Note: the PDK is modified. The flow below ran on IHP SG13G2 with a modified .lib file, in which the cells' delays, pin capacitances and power were randomly rescaled. The results are therefore not those of the original IHP SG13G2. The other PDK files (.lef, .gds, wire RC) are unchanged.

<file path="src/rtl/sram_req_ctrl.sv">
// rtl/sram_req_ctrl.sv - valid/ready request front end for a 32x128 single-port SRAM macro
//
// Purpose:
//   Turns a valid/ready request channel into single-port SRAM macro accesses.
//   Read data returns in request order on a valid/ready response channel.
//   A small response FIFO buffers read data while the consumer applies backpressure.
//   Every read reserves its FIFO slot when it is accepted, so read data is never dropped.
//
// Ports:
//   clock, reset            clock; asynchronous active-low reset
//   io_req_*                request channel (valid/ready, write, addr, wdata)
//   io_resp_*               response channel (valid/ready, rdata)
//   io_sram_*               macro pins (clk0, csb0, web0, addr0, din0 driven; dout0 sampled)

module sram_req_ctrl #(
  parameter int ADDR_W     = 7,
  parameter int DATA_W     = 32,
  parameter int RESP_DEPTH = 4
) (
  input  logic              clock,
  input  logic              reset,

  input  logic              io_req_valid,
  output logic              io_req_ready,
  input  logic              io_req_write,
  input  logic [ADDR_W-1:0] io_req_addr,
  input  logic [DATA_W-1:0] io_req_wdata,

  output logic              io_resp_valid,
  input  logic              io_resp_ready,
  output logic [DATA_W-1:0] io_resp_rdata,

  output logic              io_sram_clk0,
  output logic              io_sram_csb0,
  output logic              io_sram_web0,
  output logic [ADDR_W-1:0] io_sram_addr0,
  output logic [DATA_W-1:0] io_sram_din0,
  input  logic [DATA_W-1:0] io_sram_dout0
);

  localparam int PTR_W = $clog2(RESP_DEPTH);
  localparam int CNT_W = PTR_W + 1;

  logic [DATA_W-1:0] fifo_mem [RESP_DEPTH];
  logic [PTR_W-1:0]  wr_ptr;
  logic [PTR_W-1:0]  rd_ptr;
  logic [CNT_W-1:0]  count;
  logic              rd_pending;

  logic              fire;
  logic              push;
  logic              pop;
  logic [CNT_W:0]    occupancy;

  // A read in flight in the macro counts against FIFO space, so
  // acceptance never outruns the slots available for its data.
  assign occupancy    = {1'b0, count} + {{CNT_W{1'b0}}, rd_pending};
  assign io_req_ready = reset & (occupancy < (CNT_W+1)'(RESP_DEPTH));

  assign fire = io_req_valid & io_req_ready;
  assign push = rd_pending;
  assign pop  = io_resp_valid & io_resp_ready;

  // The macro is driven straight from the accepted request. Address and
  // data pass through even when the macro is deselected.
  assign io_sram_clk0  = clock;
  assign io_sram_csb0  = ~fire;
  assign io_sram_web0  = ~(fire & io_req_write);
  assign io_sram_addr0 = io_req_addr;
  assign io_sram_din0  = io_req_wdata;

  assign io_resp_valid = (count != '0);
  assign io_resp_rdata = fifo_mem[rd_ptr];

  always_ff @(posedge clock or negedge reset) begin
    if (!reset) begin
      rd_pending <= 1'b0;
      wr_ptr     <= '0;
      rd_ptr     <= '0;
      count      <= '0;
      for (int i = 0; i < RESP_DEPTH; i++) begin
        fifo_mem[i] <= '0;
      end
    end else begin
      // dout0 is valid during the cycle after a read fires.
      // The data is captured at the edge that closes that cycle.
      rd_pending <= fire & ~io_req_write;

      if (push) begin
        fifo_mem[wr_ptr] <= io_sram_dout0;
        wr_ptr           <= wr_ptr + PTR_W'(1);
      end
      if (pop) begin
        rd_ptr <= rd_ptr + PTR_W'(1);
      end

      case ({push, pop})
        2'b10:   count <= count + CNT_W'(1);
        2'b01:   count <= count - CNT_W'(1);
        default: count <= count;
      endcase
    end
  end

endmodule

</file>
<file path="config.mk">
export PLATFORM = ihp-sg13g2
export DESIGN_NAME = sram_req_ctrl
export DESIGN_NICKNAME = d
export VERILOG_FILES = /design/src/rtl/sram_req_ctrl.sv
export SDC_FILE = /design/constraint.sdc
export NUM_CORES = 1
export LEC_CHECK = 0
export ABC_AREA = 1
export BUFFER_PORTS_ARGS = -buffer_cell sg13g2_buf_2
export CORE_ASPECT_RATIO = 2
export CORE_UTILIZATION = 55
export CTS_CLUSTER_SIZE = 8
export DETAILED_ROUTE_END_ITERATION = 8
export GPL_ROUTABILITY_DRIVEN = 0
export LIB_FILES = /design/modified/sg13g2_stdcell_typ_1p20V_25C.lib
export PLACE_DENSITY = 0.91
export SETUP_SLACK_MARGIN = 0.1
export SYNTH_ARGS = -nofsm -noshare
export SYNTH_HDL_FRONTEND = slang
export SYNTH_SLANG_ARGS = --single-unit
</file>
<file path="constraint.sdc">
create_clock -name clock -period 1.3 [get_ports clock]
set_input_delay 0.065 -clock clock [delete_from_list [all_inputs] [get_ports clock]]
set_output_delay 0.065 -clock clock [all_outputs]
set_load 0.05 [all_outputs]
</file>
<file path="ihp-sg13g2_excerpts/config.mk">
# Some lines of ihp-sg13g2/config.mk
# A value set with ?= is a default, which the design's own settings replace.
export DONT_USE_CELLS += \
sg13g2_lgcp_1 \
sg13g2_sighold \
sg13g2_slgcp_1 \
sg13g2_dfrbp_2
export CORE_MARGIN ?= 17.5
export PLACE_DENSITY ?= 0.65
export MIN_ROUTING_LAYER    ?= Metal2
export MAX_ROUTING_LAYER    ?= Metal5
</file>
<file path="ihp-sg13g2_excerpts/tech.lef">
# Some lines of ihp-sg13g2/lef/sg13g2_tech.lef
LAYER Metal1
  TYPE ROUTING ;
  DIRECTION HORIZONTAL ;
  PITCH 0.42 ;
  WIDTH 0.16 ;
END Metal1
LAYER Metal2
  TYPE ROUTING ;
  DIRECTION VERTICAL ;
  PITCH 0.48 ;
  WIDTH 0.20 ;
END Metal2
LAYER Metal3
  TYPE ROUTING ;
  DIRECTION HORIZONTAL ;
  PITCH 0.42 ;
  WIDTH 0.20 ;
END Metal3
LAYER Metal4
  TYPE ROUTING ;
  DIRECTION VERTICAL ;
  PITCH 0.48 ;
  WIDTH 0.20 ;
END Metal4
LAYER Metal5
  TYPE ROUTING ;
  DIRECTION HORIZONTAL ;
  PITCH 0.42 ;
  WIDTH 0.20 ;
END Metal5
# Some lines of ihp-sg13g2/lef/sg13g2_stdcell.lef
SITE CoreSite
  CLASS CORE ;
  SIZE 0.48 BY 3.78 ;
END CoreSite
</file>
<file path="ihp-sg13g2_excerpts/setRC.tcl">
# Some lines of ihp-sg13g2/setRC.tcl
# Resistance in kohm and capacitance in pF, per um of wire. Final timing uses extracted values instead.
set_layer_rc -layer Metal2 -resistance 2.53519E-03 -capacitance 1.69121E-04
set_layer_rc -layer Metal3 -resistance 1.54329E-03 -capacitance 1.82832E-04
set_layer_rc -layer Metal4 -resistance 6.31424E-04 -capacitance 1.66454E-04
set_layer_rc -layer Metal5 -resistance 6.84051E-04 -capacitance 8.57431E-05
set_wire_rc -signal -resistance 2.07259E-03 -capacitance 1.73072E-04
set_wire_rc -clock -resistance 2.48603E-03 -capacitance 1.44812E-04
</file>
<file path="ihp-sg13g2_excerpts/modified/cells.lib">
/* modified .lib (not the original values) */
/* Excerpt of the modified library that the flow read. It holds, for a selection of cell families,
   the type with the most instances after synthesis of run 1. The tables are samples, cut to their
   first index points. Other cells, attributes and tables are omitted. */
/* /design/modified/sg13g2_stdcell_typ_1p20V_25C.lib (modified) */
library (sg13g2_stdcell_typ_1p20V_25C) {
  delay_model : table_lookup;
  capacitive_load_unit (1,pf);
  leakage_power_unit : "1pW";
  time_unit : "1ns";
  voltage_unit : "1V";
  nom_voltage : 1.2;
  power_lut_template (POWER_7x7ds1) {
    variable_1 : input_transition_time;
    variable_2 : total_output_net_capacitance;
  }
  lu_table_template (TIMING_DELAY_7x7ds1) {
    variable_1 : input_net_transition;
    variable_2 : total_output_net_capacitance;
  }
  power_lut_template (passive_POWER_7x1ds1) {
    variable_1 : input_transition_time;
  }
  cell (sg13g2_a21oi_1) {
    area : 9.072;
    cell_leakage_power : 117.911;
    pin (Y) {
      direction : "output";
      function : "!((A1*A2)+B1)";
      timing () {
        related_pin : "A1";
        timing_sense : negative_unate;
        timing_type : combinational;
        cell_rise (TIMING_DELAY_7x7ds1) {
          index_1 ("0.0186, 0.0966, 0.174");
          index_2 ("0.001, 0.0234, 0.039");
          values ( \
            "0.0628597, 0.239462, 0.360106", \
            "0.0973481, 0.282957, 0.404169", \
            "0.116227, 0.319526, 0.44228" \
          );
        }
      }
    }
    pin (A1) {
      direction : "input";
      capacitance : 0.0037674;
      rise_capacitance : 0.0037324;
      fall_capacitance : 0.0038024;
    }
    pin (A2) {
      direction : "input";
      capacitance : 0.00381186;
      rise_capacitance : 0.00386977;
      fall_capacitance : 0.00375395;
    }
    pin (B1) {
      direction : "input";
      capacitance : 0.00359786;
      rise_capacitance : 0.003686;
      fall_capacitance : 0.00350974;
    }
  }
  cell (sg13g2_and2_2) {
    area : 10.8864;
    cell_leakage_power : 168.256;
    pin (X) {
      direction : "output";
      function : "(A*B)";
      timing () {
        related_pin : "A";
        timing_sense : positive_unate;
        timing_type : combinational;
        cell_rise (TIMING_DELAY_7x7ds1) {
          index_1 ("0.0186, 0.0966, 0.174");
          index_2 ("0.001, 0.0468");
          values ( \
            "0.0705894, 0.13752", \
            "0.10186, 0.169515", \
            "0.124242, 0.193534" \
          );
        }
      }
    }
    pin (A) {
      direction : "input";
      capacitance : 0.00294482;
      rise_capacitance : 0.00294946;
      fall_capacitance : 0.00294017;
    }
    pin (B) {
      direction : "input";
      capacitance : 0.00296174;
      rise_capacitance : 0.00302924;
      fall_capacitance : 0.00289423;
    }
  }
  cell (sg13g2_buf_1) {
    area : 7.2576;
    cell_leakage_power : 87.1504;
    pin (X) {
      direction : "output";
      function : "A";
      timing () {
        related_pin : "A";
        timing_sense : positive_unate;
        timing_type : combinational;
        cell_rise (TIMING_DELAY_7x7ds1) {
          index_1 ("0.0186, 0.0966");
          index_2 ("0.001, 0.0234, 0.039");
          values ( \
            "0.0501979, 0.116468, 0.16048", \
            "0.083804, 0.15072, 0.194804" \
          );
        }
      }
    }
    pin (A) {
      direction : "input";
      capacitance : 0.00271607;
      rise_capacitance : 0.00275128;
      fall_capacitance : 0.00268086;
    }
  }
  cell (sg13g2_dfrbpq_1) {
    area : 48.9888;
    cell_leakage_power : 306.31;
    pin (Q) {
      direction : "output";
      function : "IQ";
      timing () {
        related_pin : "CLK";
        timing_sense : non_unate;
        timing_type : rising_edge;
        cell_rise (TIMING_DELAY_7x7ds1) {
          index_1 ("0.0186, 0.0966, 0.174");
          index_2 ("0.001, 0.0234");
          values ( \
            "0.214147, 0.303532", \
            "0.26562, 0.355792", \
            "0.300786, 0.390793" \
          );
        }
      }
    }
    pin (CLK) {
      direction : "input";
      capacitance : 0.00318513;
      rise_capacitance : 0.00341475;
      fall_capacitance : 0.00291724;
      internal_power () {
        rise_power (passive_POWER_7x1ds1) {
          index_1 ("0.0186, 0.0966");
          values ( \
            "0.0082851, 0.00799537" \
          );
        }
      }
    }
    pin (D) {
      direction : "input";
      capacitance : 0.00163256;
      rise_capacitance : 0.00162096;
      fall_capacitance : 0.00164418;
    }
    pin (RESET_B) {
      direction : "input";
      capacitance : 0.00584966;
      rise_capacitance : 0.00586108;
      fall_capacitance : 0.00584014;
    }
    ff (IQ,IQN) {
      clear : "RESET_B'";
      clocked_on : "CLK";
      next_state : "D";
    }
  }
  cell (sg13g2_inv_1) {
    area : 5.4432;
    cell_leakage_power : 34.0217;
    pin (Y) {
      direction : "output";
      function : "!(A)";
      timing () {
        related_pin : "A";
        timing_sense : negative_unate;
        timing_type : combinational;
        cell_rise (TIMING_DELAY_7x7ds1) {
          index_1 ("0.0186, 0.0966, 0.174");
          index_2 ("0.001, 0.0234");
          values ( \
            "0.0176856, 0.0730113", \
            "0.0342567, 0.109546", \
            "0.042535, 0.138486" \
          );
        }
      }
    }
    pin (A) {
      direction : "input";
      capacitance : 0.00435852;
      rise_capacitance : 0.00443718;
      fall_capacitance : 0.00427988;
    }
  }
  cell (sg13g2_mux2_1) {
    area : 18.144;
    cell_leakage_power : 204.461;
    pin (X) {
      direction : "output";
      function : "(!S*A0)+(S*A1)";
      timing () {
        related_pin : "A0";
        timing_sense : positive_unate;
        timing_type : combinational;
        cell_rise (TIMING_DELAY_7x7ds1) {
          index_1 ("0.0186, 0.0966, 0.174");
          index_2 ("0.001, 0.0234, 0.039");
          values ( \
            "0.0715415, 0.135491, 0.175688", \
            "0.103701, 0.167952, 0.208236", \
            "0.125585, 0.190644, 0.231058" \
          );
        }
      }
    }
    pin (A0) {
      direction : "input";
      capacitance : 0.00278055;
      rise_capacitance : 0.00282301;
      fall_capacitance : 0.00273808;
    }
    pin (A1) {
      direction : "input";
      capacitance : 0.00288461;
      rise_capacitance : 0.0029269;
      fall_capacitance : 0.00284232;
    }
    pin (S) {
      direction : "input";
      capacitance : 0.00505031;
      rise_capacitance : 0.00509659;
      fall_capacitance : 0.00500403;
    }
  }
  cell (sg13g2_nand2_1) {
    area : 7.2576;
    cell_leakage_power : 83.683;
    pin (Y) {
      direction : "output";
      function : "!(A*B)";
      timing () {
        related_pin : "A";
        timing_sense : negative_unate;
        timing_type : combinational;
        cell_rise (TIMING_DELAY_7x7ds1) {
          index_1 ("0.0186, 0.0966, 0.174");
          index_2 ("0.001, 0.0234, 0.039");
          values ( \
            "0.0218093, 0.0833859, 0.124892", \
            "0.0419574, 0.124332, 0.167319", \
            "0.0520121, 0.156776, 0.204897" \
          );
        }
      }
      internal_power () {
        related_pin : "B";
        rise_power (POWER_7x7ds1) {
          index_1 ("0.0186, 0.0966");
          index_2 ("0.001, 0.0234, 0.039");
          values ( \
            "0.00128516, 0.00138236, 0.0013661", \
            "0.00118465, 0.00129268, 0.0012961" \
          );
        }
      }
    }
    pin (A) {
      direction : "input";
      capacitance : 0.00421346;
      rise_capacitance : 0.00427435;
      fall_capacitance : 0.00415256;
    }
    pin (B) {
      direction : "input";
      capacitance : 0.00434806;
      rise_capacitance : 0.0045202;
      fall_capacitance : 0.00417589;
    }
  }
  cell (sg13g2_nor2_1) {
    area : 7.2576;
    cell_leakage_power : 91.2159;
    pin (Y) {
      direction : "output";
      function : "!(A+B)";
      timing () {
        related_pin : "A";
        timing_sense : negative_unate;
        timing_type : combinational;
        cell_rise (TIMING_DELAY_7x7ds1) {
          index_1 ("0.0186, 0.0966, 0.174");
          index_2 ("0.001, 0.0234, 0.039");
          values ( \
            "0.049079, 0.202313, 0.307354", \
            "0.0767644, 0.238727, 0.344122", \
            "0.0918076, 0.270499, 0.377238" \
          );
        }
      }
    }
    pin (A) {
      direction : "input";
      capacitance : 0.00319271;
      rise_capacitance : 0.00316279;
      fall_capacitance : 0.00322264;
    }
    pin (B) {
      direction : "input";
      capacitance : 0.00306501;
      rise_capacitance : 0.00314241;
      fall_capacitance : 0.00298761;
    }
  }
  cell (sg13g2_o21ai_1) {
    area : 9.072;
    cell_leakage_power : 122.841;
    pin (Y) {
      direction : "output";
      function : "!((A1+A2)*B1)";
      timing () {
        related_pin : "A1";
        timing_sense : negative_unate;
        timing_type : combinational;
        cell_rise (TIMING_DELAY_7x7ds1) {
          index_1 ("0.0186, 0.0966");
          index_2 ("0.001, 0.0234");
          values ( \
            "0.108952, 0.364512", \
            "0.155418, 0.417332" \
          );
        }
      }
      internal_power () {
        related_pin : "B1";
        rise_power (POWER_7x7ds1) {
          index_1 ("0.0186, 0.0966");
          index_2 ("0.001, 0.0234");
          values ( \
            "0.0017434, 0.00227209", \
            "0.00158552, 0.00202911" \
          );
        }
      }
    }
    pin (A1) {
      direction : "input";
      capacitance : 0.00357384;
      rise_capacitance : 0.00367203;
      fall_capacitance : 0.00347566;
    }
    pin (A2) {
      direction : "input";
      capacitance : 0.00354104;
      rise_capacitance : 0.00373919;
      fall_capacitance : 0.00334288;
    }
    pin (B1) {
      direction : "input";
      capacitance : 0.00340221;
      rise_capacitance : 0.0034976;
      fall_capacitance : 0.00330682;
    }
  }
  cell (sg13g2_xnor2_1) {
    area : 14.5152;
    cell_leakage_power : 109.07;
    pin (Y) {
      direction : "output";
      function : "!(A^B)";
      timing () {
        related_pin : "A";
        timing_sense : non_unate;
        timing_type : combinational;
        cell_rise (TIMING_DELAY_7x7ds1) {
          index_1 ("0.0186, 0.0966");
          index_2 ("0.001, 0.0234, 0.039");
          values ( \
            "0.0892096, 0.305721, 0.453209", \
            "0.134378, 0.358476, 0.506562" \
          );
        }
      }
    }
    pin (A) {
      direction : "input";
      capacitance : 0.00646506;
      rise_capacitance : 0.00650323;
      fall_capacitance : 0.00642689;
    }
    pin (B) {
      direction : "input";
      capacitance : 0.00585156;
      rise_capacitance : 0.00587605;
      fall_capacitance : 0.00582706;
    }
  }
}
</file>
The following results are with the modified .lib, not the original.
# ---- After elaboration in Yosys (flattened, before gate mapping)
# Index checks and enable logic that the tools add are counted.
dict set report totals {
  rom_bits 0
  mem_bits_rw 0
  n_memories 0
  inputBits 76
  latch_bits 0
  register_bits 136
  output_inout_bits 76
  elab_cells 39
}
dict set report op_classes {
  div 0
  mul 0
  order_cmp 4
  n_reduce_logical 3
  muxes 7
  n_bitwise 10
  n_addsub 5
  shifts 0
  eq_ne 2
}
# cell n
set op_table {}
lappend op_table {{128-bit bitwise mux} 1}
lappend op_table {{32-bit two-way mux} 3}
lappend op_table {{32-bit binary-select mux with 2-bit select} 1}
lappend op_table {{32-bit demux with 2-bit select} 1}
lappend op_table {{3-bit >= comparator (second input constant)} 2}
lappend op_table {{2-bit inverter with 3-bit output} 2}
lappend op_table {{3-bit one-hot mux with 2 select lines} 1}
lappend op_table {{1-bit AND} 5}
lappend op_table {{2-bit by 1-bit adder with 2-bit output (second input constant)} 2}
lappend op_table {{3-bit by 1-bit adder with 4-bit output} 1}
lappend op_table {{4-bit by 3-bit less-than comparator with 1-bit output (second input constant)} 1}
lappend op_table {{3-bit by 1-bit adder with 3-bit output (second input constant)} 1}
lappend op_table {{3-bit by 1-bit less-than comparator with 1-bit output (second input constant)} 1}
lappend op_table {{1-bit inverter} 3}
lappend op_table {{3-bit nonzero test} 1}
lappend op_table {{3-bit by 1-bit subtractor with 3-bit output (second input constant)} 1}
lappend op_table {{2-bit by 1-bit equality test with 1-bit output (second input constant)} 1}
lappend op_table {{2-bit equality test (second input constant)} 1}
lappend op_table {{2-bit nonzero test} 1}
lappend op_table {{1-bit logical AND} 1}

# ---- Depth between registers and ports, before layout
# Gate-level depths: netlist of run 1.
dict set report logic_depth {
  word_depth 6
  mapped_depth 8
  depth_no_buf 8
}

# ---- Cells and area after synthesis of run 1, for the excerpt's cell types
# cell n total_area_um2
set synth_cell_usage {}
lappend synth_cell_usage {nand2_1 205 1487.8}
lappend synth_cell_usage {dfrbpq_1 136 6662.5}
lappend synth_cell_usage {o21ai_1 128 1161.2}
lappend synth_cell_usage {a21oi_1 64 580.6}
lappend synth_cell_usage {buf_1 45 326.6}
lappend synth_cell_usage {inv_1 38 206.8}
lappend synth_cell_usage {xnor2_1 4 58.1}
lappend synth_cell_usage {nor2_1 4 29.0}
lappend synth_cell_usage {mux2_1 1 18.1}
lappend synth_cell_usage {and2_2 1 10.9}
lappend synth_cell_usage {{other types (12)} 92 1385.0}
lappend synth_cell_usage {{all cells} 718 11926.7}

The following results are with the modified .lib, not the original.
==> impl_metrics.csv, run 1 <==
group,metric,value,unit
sta,finalHoldViolCount,0,
grt,grt.overflow.total,0,
sta,relSlewSlack,89.0,%
cts,clkTransAtPathRegs,0.03,ns
setup_path,critical_path.slowest_cell,"dfrbpq_2",
final_layout,insertedDiodeCount,0,
cts,cts_root_buf,"buf_8",
floorplan,die_w,139,microns
hold_path,holdCritPathClass,"in -> reg",
sta,fin_crit,1.56,ns
setup_path,critical_path.top_delay_family,"buffers and inverters",
cts,cts_buffers,49,
sta,final_max_slew_viol_count,0,
sta,rsz0062_at_grt,"true",
power,power_density,1110,mW/mm^2
run_status,violations,"max-fanout violations, negative setup slack",
cts,ctsLongestPathBuffers,3,
detailed_routing,vias_per_cell,7.44,
final_layout,final_layout_size_suffix_gt1_share,36.7,%
grt,grt_max_degree,17,
floorplan,fp-row-count,54,
sta,finClkSkew,0.00915,ns
setup_path,r2r_end,"fifo_mem[15]",
detailed_routing,ant_nets,0,
job,drv_cap,0,
sta,max_freq,642,MHz
cts,cts_tree,"done",
setup_path,startpoint_type,"register",
hold_path,hold_start,"io_sram_dout0[12]",
setup_path,cp_max_fo,6,
hold_path,hold_end,"fifo_mem[76]",
synth,ys_seq_elements,136,
setup_path,critPathRequiredTime,1.24,ns
synth,ys_seq_area_share,55.9,%
placed_design,place_ws,-0.0246,ns
synth,yosysWarnings,1,
detailed_routing,vias,7005,
setup_path,crit_type,"reg -> out",
synth,syn_avg_cell_area,16.6,sq um
setup_path,crit_chain,"buf_8, buf_8, buf_16, a21oi_1, a22oi_1, buf_4",
final_layout,syn2layout_area_growth,45.1,%
sta,postLayoutSetupSlackWorst,-0.258,ns
floorplan,dieHeight,243,microns
final_layout,utilization,81.8,%
power,ir_drop,23.6,mV
setup_path,worstSetupEndpointType,"output port",
synth,synth_nets,794,
run_status,status,"finished with violations",
detailed_routing,routed_wl,36700,microns
grt,antenna_found_initial,0,
power,finalPower,19100,uW
detailed_routing,drc,0,
placed_design,portBuffers,73,
floorplan,start_util,56.4,%
grt,track_usage,11.6,%
synth,ys_types,22,
setup_path,cp_data_arrival_time,1.49,ns
synth,synth_area,0.0119,sq mm
synth,yosysTopAreaCell,"dfrbpq_1",
detailed_routing,drt-initial-drc-count,982,
setup_path,cp_common_cell,"buf_8",
final_layout,fin_nets,1010,
synth,syn-instance-count,718,
hold_path,min_path_cells,3,
setup_path,critPathMaxStageDelay,0.34,ns
sta,finalSetupViolations,52,
sta,fin_crit_sh,120,%
floorplan,dieArea,0.0338,sq mm
sta,drv_fanout,1,
setup_path,worst-path-buf-inv,4,
detailed_routing,routedWlPerCell,39.0,microns
synth,synth_top_area_share,55.9,%
setup_path,r2r_setup_slack,-0.11,ns
floorplan,nWellTaps,0,
power,p_leak,0.372,uW
placed_design,dpl.hpwl,16600,microns
detailed_routing,firstDrtPassIters,5,
setup_path,r2r_cells,8,
final_layout,final_common_cell,"nand2_1",
cts,clock_latency,0.31,ns
final_layout,layout_common_cells,"192 x nand2_1, 129 x dfrbpq_1, 128 x o21ai_1",
setup_path,r2r_start,"push",
floorplan,io_pins,152,
floorplan,core_area,0.0212,sq mm
synth,ys_top_cells_by_area,"dfrbpq_1 56%, nand2_1 12%, o21ai_1 9.7%, a21oi_1 4.9%, buf_4 3.5%",
cts,h-tree-depth,5,
grt,grt_pass1_vias,5878,
grt,grt_pass1_wl,43300,microns
sta,worst_pin_slew,0.276,ns
## cells by family (layout without fill, tap and decap cells)
group / Yosys count / count (layout) / share of synthesized area [%]
AOI/OAI and AO/OA: 224 / 224 / 17.5
xor gates and xnor gates: 4 / 4 / 0.487
buffers and inverters: 130 / 354 / 12.0
DFF: 136 / 136 / 55.9
muxes: 1 / 1 / 0.152
and+or+nand+nor: 223 / 223 / 14.0
## state kept, by name (all words and copies together) (netlist names)
register  count
rd_ptr        2
fifo_mem    128
count         3
push          1
wr_ptr        2
## through the flow
stage	std cells	TNS, ns	cell area, sq um	hold slack [ns]
2_1_floorplan	718	-0.0652	11900	0.139
6_report	942	-5.22	17300	0.0567
4_1_cts	887	-2.76	15100	0.0222
3_5_place_dp	812	-0.0246	12400	0.130
3_3_place_gp	812	0	12400	0.130
5_1_grt	942	-8.85	17300	0.0230
## worst reg2reg max path: stages (launching register included)
cell and delay (ns):
dfrbpq_2 0.28, inv_4 0.05, nor2_2 0.14, nand2_2 0.11
buf_2 0.11, buf_8 0.08, buf_16 0.09, buf_16 0.08
o21ai_1 0.22
## layer usage
layer | vias to the layer above | track usage [%] | wire [microns]
Metal1 | 2898 | - | -
Metal2 | 3402 | 33.7 | 18500
Metal3 | 686 | 14.3 | 13100
Metal4 | 19 | 1.06 | 5060
Metal5 | - | 0 | 85
## what timing repair did
item	4_1_cts	5_1_grt
pin swaps	41	93
endpoints found under the hold margin	1	0
setup endpoints to repair	98	137
setup buffers	14	55
resized for setup	152	210
hold buffers	2	0
## report_power, final
part | internal, uW | switching (uW)
clock network | 2200 | 1980
registers | 6040 | 1220
logic | 2300 | 5400
## worst max-delay path by stage
stage | startpoint | depth (start not counted) | to | slack, ns
3_3_place_gp | rd_ptr[0] | 6 | io_resp_rdata[15] | 0.08
5_1_grt | rd_ptr[0] | 6 | io_resp_rdata[31] | -0.33
2_1_floorplan | count[0] | 4 | io_sram_web0 | -0.03
4_1_cts | rd_ptr[0] | 5 | io_resp_rdata[15] | -0.16
3_5_place_dp | wr_ptr[0] | 6 | fifo_mem[30] | -0.02
6_report | rd_ptr[0] | 6 | io_resp_rdata[31] | -0.26
## area by class of cell
cell class / count / area, sq um
multi-input combinational: 452 / 4190
clock buffer: 60 / 1620
timing repair buffer: 254 / 4580
fill: 625 / 3850
sequential: 136 / 6680
inverter: 40 / 241
## synth_stat cells
| cell | n |
|---|---|
| nor2_1 | 4 |
| and2_1 | 1 |
| buf_1 | 45 |
| o21ai_1 | 128 |
| nand2b_1 | 1 |
| buf_8 | 9 |
| a21oi_1 | 64 |
| inv_1 | 38 |
| inv_4 | 2 |
| mux2_1 | 1 |
| nor2_2 | 3 |
| dfrbpq_1 | 136 |
| and2_2 | 1 |
| xnor2_1 | 4 |
| buf_16 | 5 |
| nand3_1 | 3 |
| buf_4 | 29 |
| nor3_2 | 1 |
| nand2_1 | 205 |
| nand2_2 | 4 |
| a22oi_1 | 32 |
| buf_2 | 2 |
(Power assumes the default switching activity.)
==> inputs of run 2 (changes only) <==
--- a/config.mk
+++ b/config.mk
@@ -5,10 +5,10 @@
 export SDC_FILE = /design/constraint.sdc
 export NUM_CORES = 1
 export LEC_CHECK = 0
-export ABC_AREA = 1
+export ABC_AREA = 0
 export BUFFER_PORTS_ARGS = -buffer_cell sg13g2_buf_2
 export CORE_ASPECT_RATIO = 2
-export CORE_UTILIZATION = 55
+export CORE_UTILIZATION = 54
 export CTS_CLUSTER_SIZE = 8
 export DETAILED_ROUTE_END_ITERATION = 8
 export GPL_ROUTABILITY_DRIVEN = 0
The following results are with the modified .lib, not the original.
==> run 2 against run 1 <==
Compared with the run above:
- the flow finishes with violations (max-fanout violations)
- routed wire length down 44%
- global-route usage down 2.9 points
- clock skew rose by 0.0035 ns
- worst setup slack improved by 0.32 ns
- clock-buffer cell count unchanged
- via count is 44% lower
- largest power group is now registers
- highest routed layer is now Metal4
==> impl_metrics.csv, run 2 <==
group,metric,value,unit
synth,ys_types,25,
placed_design,portBuffers,73,
cts,cts_root_buf,"buf_8",
setup_path,crit_chain,"buf_4, nand2_2, nor2_2, buf_8, buf_4, mux2_1",
synth,syn_avg_cell_area,28.3,sq um
final_layout,insertedDiodeCount,0,
run_status,violations,"max-fanout violations",
sta,fin_crit,1.24,ns
final_layout,layout_common_cells,"131 x dfrbpq_1, 126 x mux2_1, 62 x buf_2",
synth,synth_nets,472,
final_layout,fin_nets,643,
final_layout,syn2layout_area_growth,31.7,%
synth,ys_top_cells_by_area,"dfrbpq_1 59%, mux2_1 20%, mux4_1 11%, buf_1 3.0%, buf_8 1.3%",
sta,finClkSkew,0.0127,ns
floorplan,nWellTaps,0,
detailed_routing,routedWlPerCell,35.9,microns
floorplan,io_pins,152,
power,finalPower,17100,uW
floorplan,core_area,0.0203,sq mm
setup_path,critPathRequiredTime,1.44,ns
sta,postLayoutSetupSlackWorst,0.0606,ns
sta,relSlewSlack,88.5,%
detailed_routing,ant_nets,0,
run_status,status,"finished with violations",
cts,h-tree-depth,5,
setup_path,critical_path.top_delay_family,"buffers and inverters",
grt,grt_pass1_vias,4353,
placed_design,place_ws,-0.0197,ns
setup_path,critPathMaxStageDelay,0.27,ns
hold_path,holdCritPathClass,"in -> reg",
setup_path,r2r_start,"push",
setup_path,cp_max_fo,7,
synth,ys_seq_area_share,59.5,%
setup_path,cp_common_cell,"buf_4",
synth,ys.flop_type,"dfrbpq_1",
synth,syn-instance-count,396,
floorplan,dieHeight,239,microns
grt,antenna_found_initial,0,
sta,worst_pin_slew,0.289,ns
grt,grt.overflow.total,0,
final_layout,top_register,"fifo_mem",
floorplan,start_util,55.2,%
synth,synth_top_area_share,59.5,%
detailed_routing,vias_per_cell,6.78,
setup_path,worstSetupEndpointType,"register",
cts,clock_latency,0.31,ns
detailed_routing,drt-initial-drc-count,130,
grt,grt_max_degree,17,
synth,ys_seq_elements,136,
setup_path,cp_data_arrival_time,1.38,ns
floorplan,dieArea,0.0327,sq mm
detailed_routing,drc,0,
synth,yosysWarnings,1,
detailed_routing,routed_wl,20600,microns
hold_path,hold_start,"io_resp_ready",
floorplan,fp-row-count,53,
sta,finalSetupViolations,0,
cts,cts_tree,"done",
grt,grt_pass1_wl,31900,microns
final_layout,largest_register_ffs,128,
placed_design,dpl.hpwl,14200,microns
setup_path,critPathLaunch,"push",
synth,yosysMostFrequentCell,"dfrbpq_1",
synth,synth_commonest_cells,"136 x dfrbpq_1, 126 x mux2_1, 47 x buf_1",
synth,synth_area,0.0112,sq mm
cts,cts_buffers,49,
floorplan,die_w,137,microns
job,drv_cap,0,
synth,yosysTopAreaCell,"dfrbpq_1",
sta,max_freq,807,MHz
sta,holdWs,0.0500,ns
setup_path,critical_path.slowest_cell,"dfrbpq_2",
sta,drv_fanout,1,
final_layout,reg_top3,"fifo_mem: 128 flops, count: 3 flops",
sta,finalHoldViolCount,0,
power,ir_drop,10.0,mV
sta,final_max_slew_viol_count,0,
setup_path,worst-path-buf-inv,3,
final_layout,final_layout_size_suffix_gt1_share,33.2,%
power,p_leak,0.400,uW
power,power_density,1160,mW/mm^2
detailed_routing,vias,3896,
sta,rsz0062_at_grt,"true",
sta,fin_crit_sh,95.3,%
grt,track_usage,8.68,%
sta,finalSetupTns,0,ns
setup_path,crit_type,"reg -> reg",
detailed_routing,firstDrtPassIters,4,
cts,clkTransAtPathRegs,0.03,ns
final_layout,final_common_cell,"dfrbpq_1",
cts,ctsLongestPathBuffers,3,
setup_path,startpoint_type,"register",
## run 2: logic make-up (layout without fill, tap and decap cells)
| group | count (synthesis) | after routing | share of synthesized area [%] |
|---|---|---|---|
| muxes | 160 | 160 | 31.6 |
| DFF | 136 | 136 | 59.5 |
| and+or+nand+nor | 24 | 24 | 2.02 |
| xor gates and xnor gates | 6 | 6 | 0.777 |
| buffers and inverters | 67 | 246 | 5.78 |
| AOI/OAI and AO/OA | 3 | 3 | 0.292 |
## run 2: metal layers
layer	global-route usage (%)	vias to the layer above	wire (microns)
Metal5	0	-	0
Metal4	0.353	0	311
Metal3	12.0	64	8090
Metal2	23.9	1920	12200
Metal1	-	1912	-
## run 2: path summary, 6_finish.rpt
kind	end	slack [ns]	cells after the start
setup / recovery	fifo_mem[66]	0.06	6
hold / removal	count[2]	0.05	3
setup reg to reg	fifo_mem[66]	0.06	6
hold reg to reg	fifo_mem[89]	0.39	1
max in group asynchronous	rd_ptr[0]	0.63	4
min in group asynchronous	fifo_mem[10]	0.18	2
## run 2: layout make-up
class                           count  area [sq um]
Sequential cell                   136          6670
Fill cell                         709          5530
Multi-Input combinational cell    193          3910
Timing Repair Buffer              183          2510
Clock buffer                       60          1630
Inverter                            3          29.0
## run 2: repair_timing
item                                    in CTS  in global routing
setup buffers                                4                 10
pin swaps                                    5                  4
gates resized for setup                     67                 21
gates cloned                                 0                  0
hold buffers                                34                  0
hold endpoints to repair                   127                  0
endpoints found under the setup margin      38                112
## run 2: where the power goes
group	switching [uW]	internal (uW)
logic	3300	2660
registers	819	6340
clock network	1780	2200
## run 2: worst reg2reg max path, delay by kind of cell (launching register included)
kind,cells,stage delay [ns]
AND/OR/NAND/NOR,2,0.25
flip-flops,1,0.27
buffers and inverters,3,0.41
multiplexers,1,0.16
## run 2: metrics by stage
| stage | std cells | area [sq um] | util (%) |
|---|---|---|---|
| 2_1_floorplan | 396 | 11200 | - |
| 3_3_place_gp | 466 | 11900 | 58.6 |
| 3_5_place_dp | 468 | 11900 | 58.7 |
| 4_1_cts | 565 | 14500 | 71.2 |
| 5_1_grt | 575 | 14800 | 72.7 |
| 6_report | 575 | 14800 | 72.7 |
==> inputs of run 3 (changes only) <==
--- a/config.mk
+++ b/config.mk
@@ -8,12 +8,12 @@
 export ABC_AREA = 0
 export BUFFER_PORTS_ARGS = -buffer_cell sg13g2_buf_2
 export CORE_ASPECT_RATIO = 2
-export CORE_UTILIZATION = 54
+export CORE_UTILIZATION = 40
 export CTS_CLUSTER_SIZE = 8
 export DETAILED_ROUTE_END_ITERATION = 8
 export GPL_ROUTABILITY_DRIVEN = 0
 export LIB_FILES = /design/modified/sg13g2_stdcell_typ_1p20V_25C.lib
-export PLACE_DENSITY = 0.91
+export PLACE_DENSITY = 0.72
 export SETUP_SLACK_MARGIN = 0.1
 export SYNTH_ARGS = -nofsm -noshare
 export SYNTH_HDL_FRONTEND = slang
The following results are with the modified .lib, not the original.
==> run 3 against run 2 <==
Compared with the run above:
- the flow still finishes with violations (max-fanout violations)
- cell count increased by 0.70%
- sequential power down 1%
- non-clock buffer count rose by 4
- highest routed layer is now Metal5
- critical path type unchanged
- largest cell class unchanged
==> impl_metrics.csv, run 3 (synthesis results as in run 2) <==
group,metric,value,unit
run_status,status,"finished with violations",
run_status,violations,"max-fanout violations",
sta,fin_crit,1.30,ns
final_layout,fillCellCount,1353,
hold_path,holdCritPathClass,"in -> reg",
floorplan,die_w,153,microns
detailed_routing,vias,3754,
sta,worst_pin_slew,0.274,ns
grt,metal2_usage,18.5,%
final_layout,largest_register_ffs,128,
final_layout,final_layout_size_suffix_gt1_share,33.2,%
sta,finalSetupViolations,0,
hold_path,min_path_cells,3,
detailed_routing,ant_nets,0,
power,power_density,1160,mW/mm^2
setup_path,r2r_start,"push",
grt,track_usage,6.76,%
setup_path,critical_path.top_delay_family,"buffers and inverters",
setup_path,worstSetupEndpointType,"register",
final_layout,stdcell_count,579,
setup_path,crit_type,"reg -> reg",
setup_path,startpoint_type,"register",
setup_path,cp_max_fo,2,
grt,grtUsagemetal4,0.143,%
floorplan,dieHeight,272,microns
sta,final_max_slew_viol_count,0,
final_layout,syn2layout_area_growth,32.9,%
power,combPwrFrac,36.1,%
detailed_routing,routed_wl,19800,microns
setup_path,worst-path-buf-inv,9,
setup_path,cp_common_cell,"buf_1",
sta,rsz0062_at_grt,"true",
floorplan,core_area,0.0276,sq mm
grt,grt_pass1_vias,4301,
cts,h-tree-depth,5,
grt,grt.metal3_usage,9.54,%
detailed_routing,firstDrtPassIters,4,
power,ir_drop,12.3,mV
hold_path,hold_start,"io_resp_ready",
sta,drv_fanout,1,
sta,holdWs,0.0354,ns
cts,cts_tree,"done",
sta,relSlewSlack,89.1,%
power,intPower,11400,uW
cts,clock_latency,0.30,ns
grt,antenna_found_initial,0,
cts,clkTransAtPathRegs,0.03,ns
setup_path,cp_data_arrival_time,1.39,ns
setup_path,critPathMaxStageDelay,0.26,ns
power,power_frac_seq,41.0,%
grt,grt_max_degree,17,
placed_design,portBuffers,73,
sta,fin_crit_sh,99.9,%
final_layout,reg_top3,"fifo_mem: 128 flops, count: 3 flops",
sta,max_freq,770,MHz
floorplan,io_pins,152,
setup_path,critPathRequiredTime,1.39,ns
grt,grt.overflow.total,0,
sta,finClkSkew,0.00595,ns
grt,grt.busiest_layer,"Metal2",
setup_path,r2r_cells,11,
placed_design,place_ws,0.0903,ns
sta,postLayoutSetupSlackWorst,0.00122,ns
job,drv_cap,0,
floorplan,start_util,40.6,%
setup_path,crit_cells,11,
setup_path,critical_path.slowest_cell,"dfrbpq_2",
power,p_leak,0.743,uW
setup_path,r2r_end,"count[2]",
final_layout,layout_common_cells,"132 x dfrbpq_1, 126 x mux2_1, 71 x buf_2",
cts,ctsLongestPathBuffers,3,
floorplan,fp-row-count,62,
grt,grt_pass1_wl,31500,microns
setup_path,crit_chain,"buf_8, and3_1, buf_1, buf_1, buf_1, buf_1, buf_1, buf_1, buf_1, buf_1, a221oi_1",
final_layout,insertedDiodeCount,0,
power,p_sw,5840,uW
placed_design,dp.cells,468,
final_layout,seq_area,0.00667,sq mm
floorplan,nWellTaps,0,
detailed_routing,drc,0,
power,p_sw_share,33.8,%
cts,cts_root_buf,"buf_8",
sta,finalHoldViolCount,0,
detailed_routing,vias_per_cell,6.48,
cts,cts_buffers,49,
power,p_clk_share,22.8,%
detailed_routing,drt-initial-drc-count,105,
placed_design,dpl.hpwl,14100,microns
final_layout,final_common_cell,"dfrbpq_1",
final_layout,fin_nets,647,
final_layout,multi_input_area,0.00391,sq mm
final_layout,top_register,"fifo_mem",
setup_path,r2r_setup_slack,0.001,ns
floorplan,dieArea,0.0417,sq mm
hold_path,hold_end,"rd_ptr[1]",
detailed_routing,routedWlPerCell,34.3,microns
==> run 3: area by class of cell <==
| type | instances | share of cell area (%) |
|---|---|---|
| repair buffers | 187 | 17.8 |
| inverters | 3 | 0.195 |
| clock buffers | 60 | 10.9 |
| multi-input cells | 193 | 26.3 |
| flip-flops and latches | 136 | 44.8 |
==> run 3: timing repair <==
| action | 4_1_cts | 5_1_grt |
|---|---|---|
| resized for setup | 65 | 28 |
| endpoints found under the hold margin | 127 | 0 |
| hold buffers | 34 | 0 |
| setup buffers | 16 | 2 |
| pin swaps | 3 | 3 |
| setup endpoints to repair | 55 | 133 |
==> run 3: tightest hold or removal path, cell delays in order <==
cell and delay, ns:
buf_2 0.07, nand3_1 0.05, xnor2_1 0.09
==> run 3: worst max-delay path by stage <==
stage                          from  slack (ns)                to
final                          push       0.001          count[2]
after global routing           push       -0.09          count[2]
after CTS                 rd_ptr[0]        0.02  io_resp_rdata[4]
after detailed placement  wr_ptr[0]        0.09      fifo_mem[33]
after global placement         push        0.09      fifo_mem[79]
after floorplan                push       -0.10      io_sram_web0
==> run 3: metal layers <==
metal,routed length [microns],vias to the layer above
Metal3,8100,49
Metal4,284,2
Metal1,-,1916
Metal5,3,-
Metal2,11500,1787
==> run 3: stage by stage <==
step	power [uW]	area, sq um	setup TNS (ns)	util [%]
after floorplan	11100	11200	-0.191	-
after global placement	12300	11900	0	43.3
after detailed placement	12500	11900	0	43.3
after CTS	17000	14600	0	53.1
after global routing	18100	14900	-0.361	54.0
final	17300	14900	0	54.0
==> run 3: power by group through the flow <==
stage,sequential (uW),combinational (uW),clock [uW]
final,7090,6250,3950
after global routing,7270,6630,4210
after CTS,7110,5910,4000
after detailed placement,7120,5300,64.8
after global placement,7030,5230,64.8
after floorplan,6820,4230,60.8
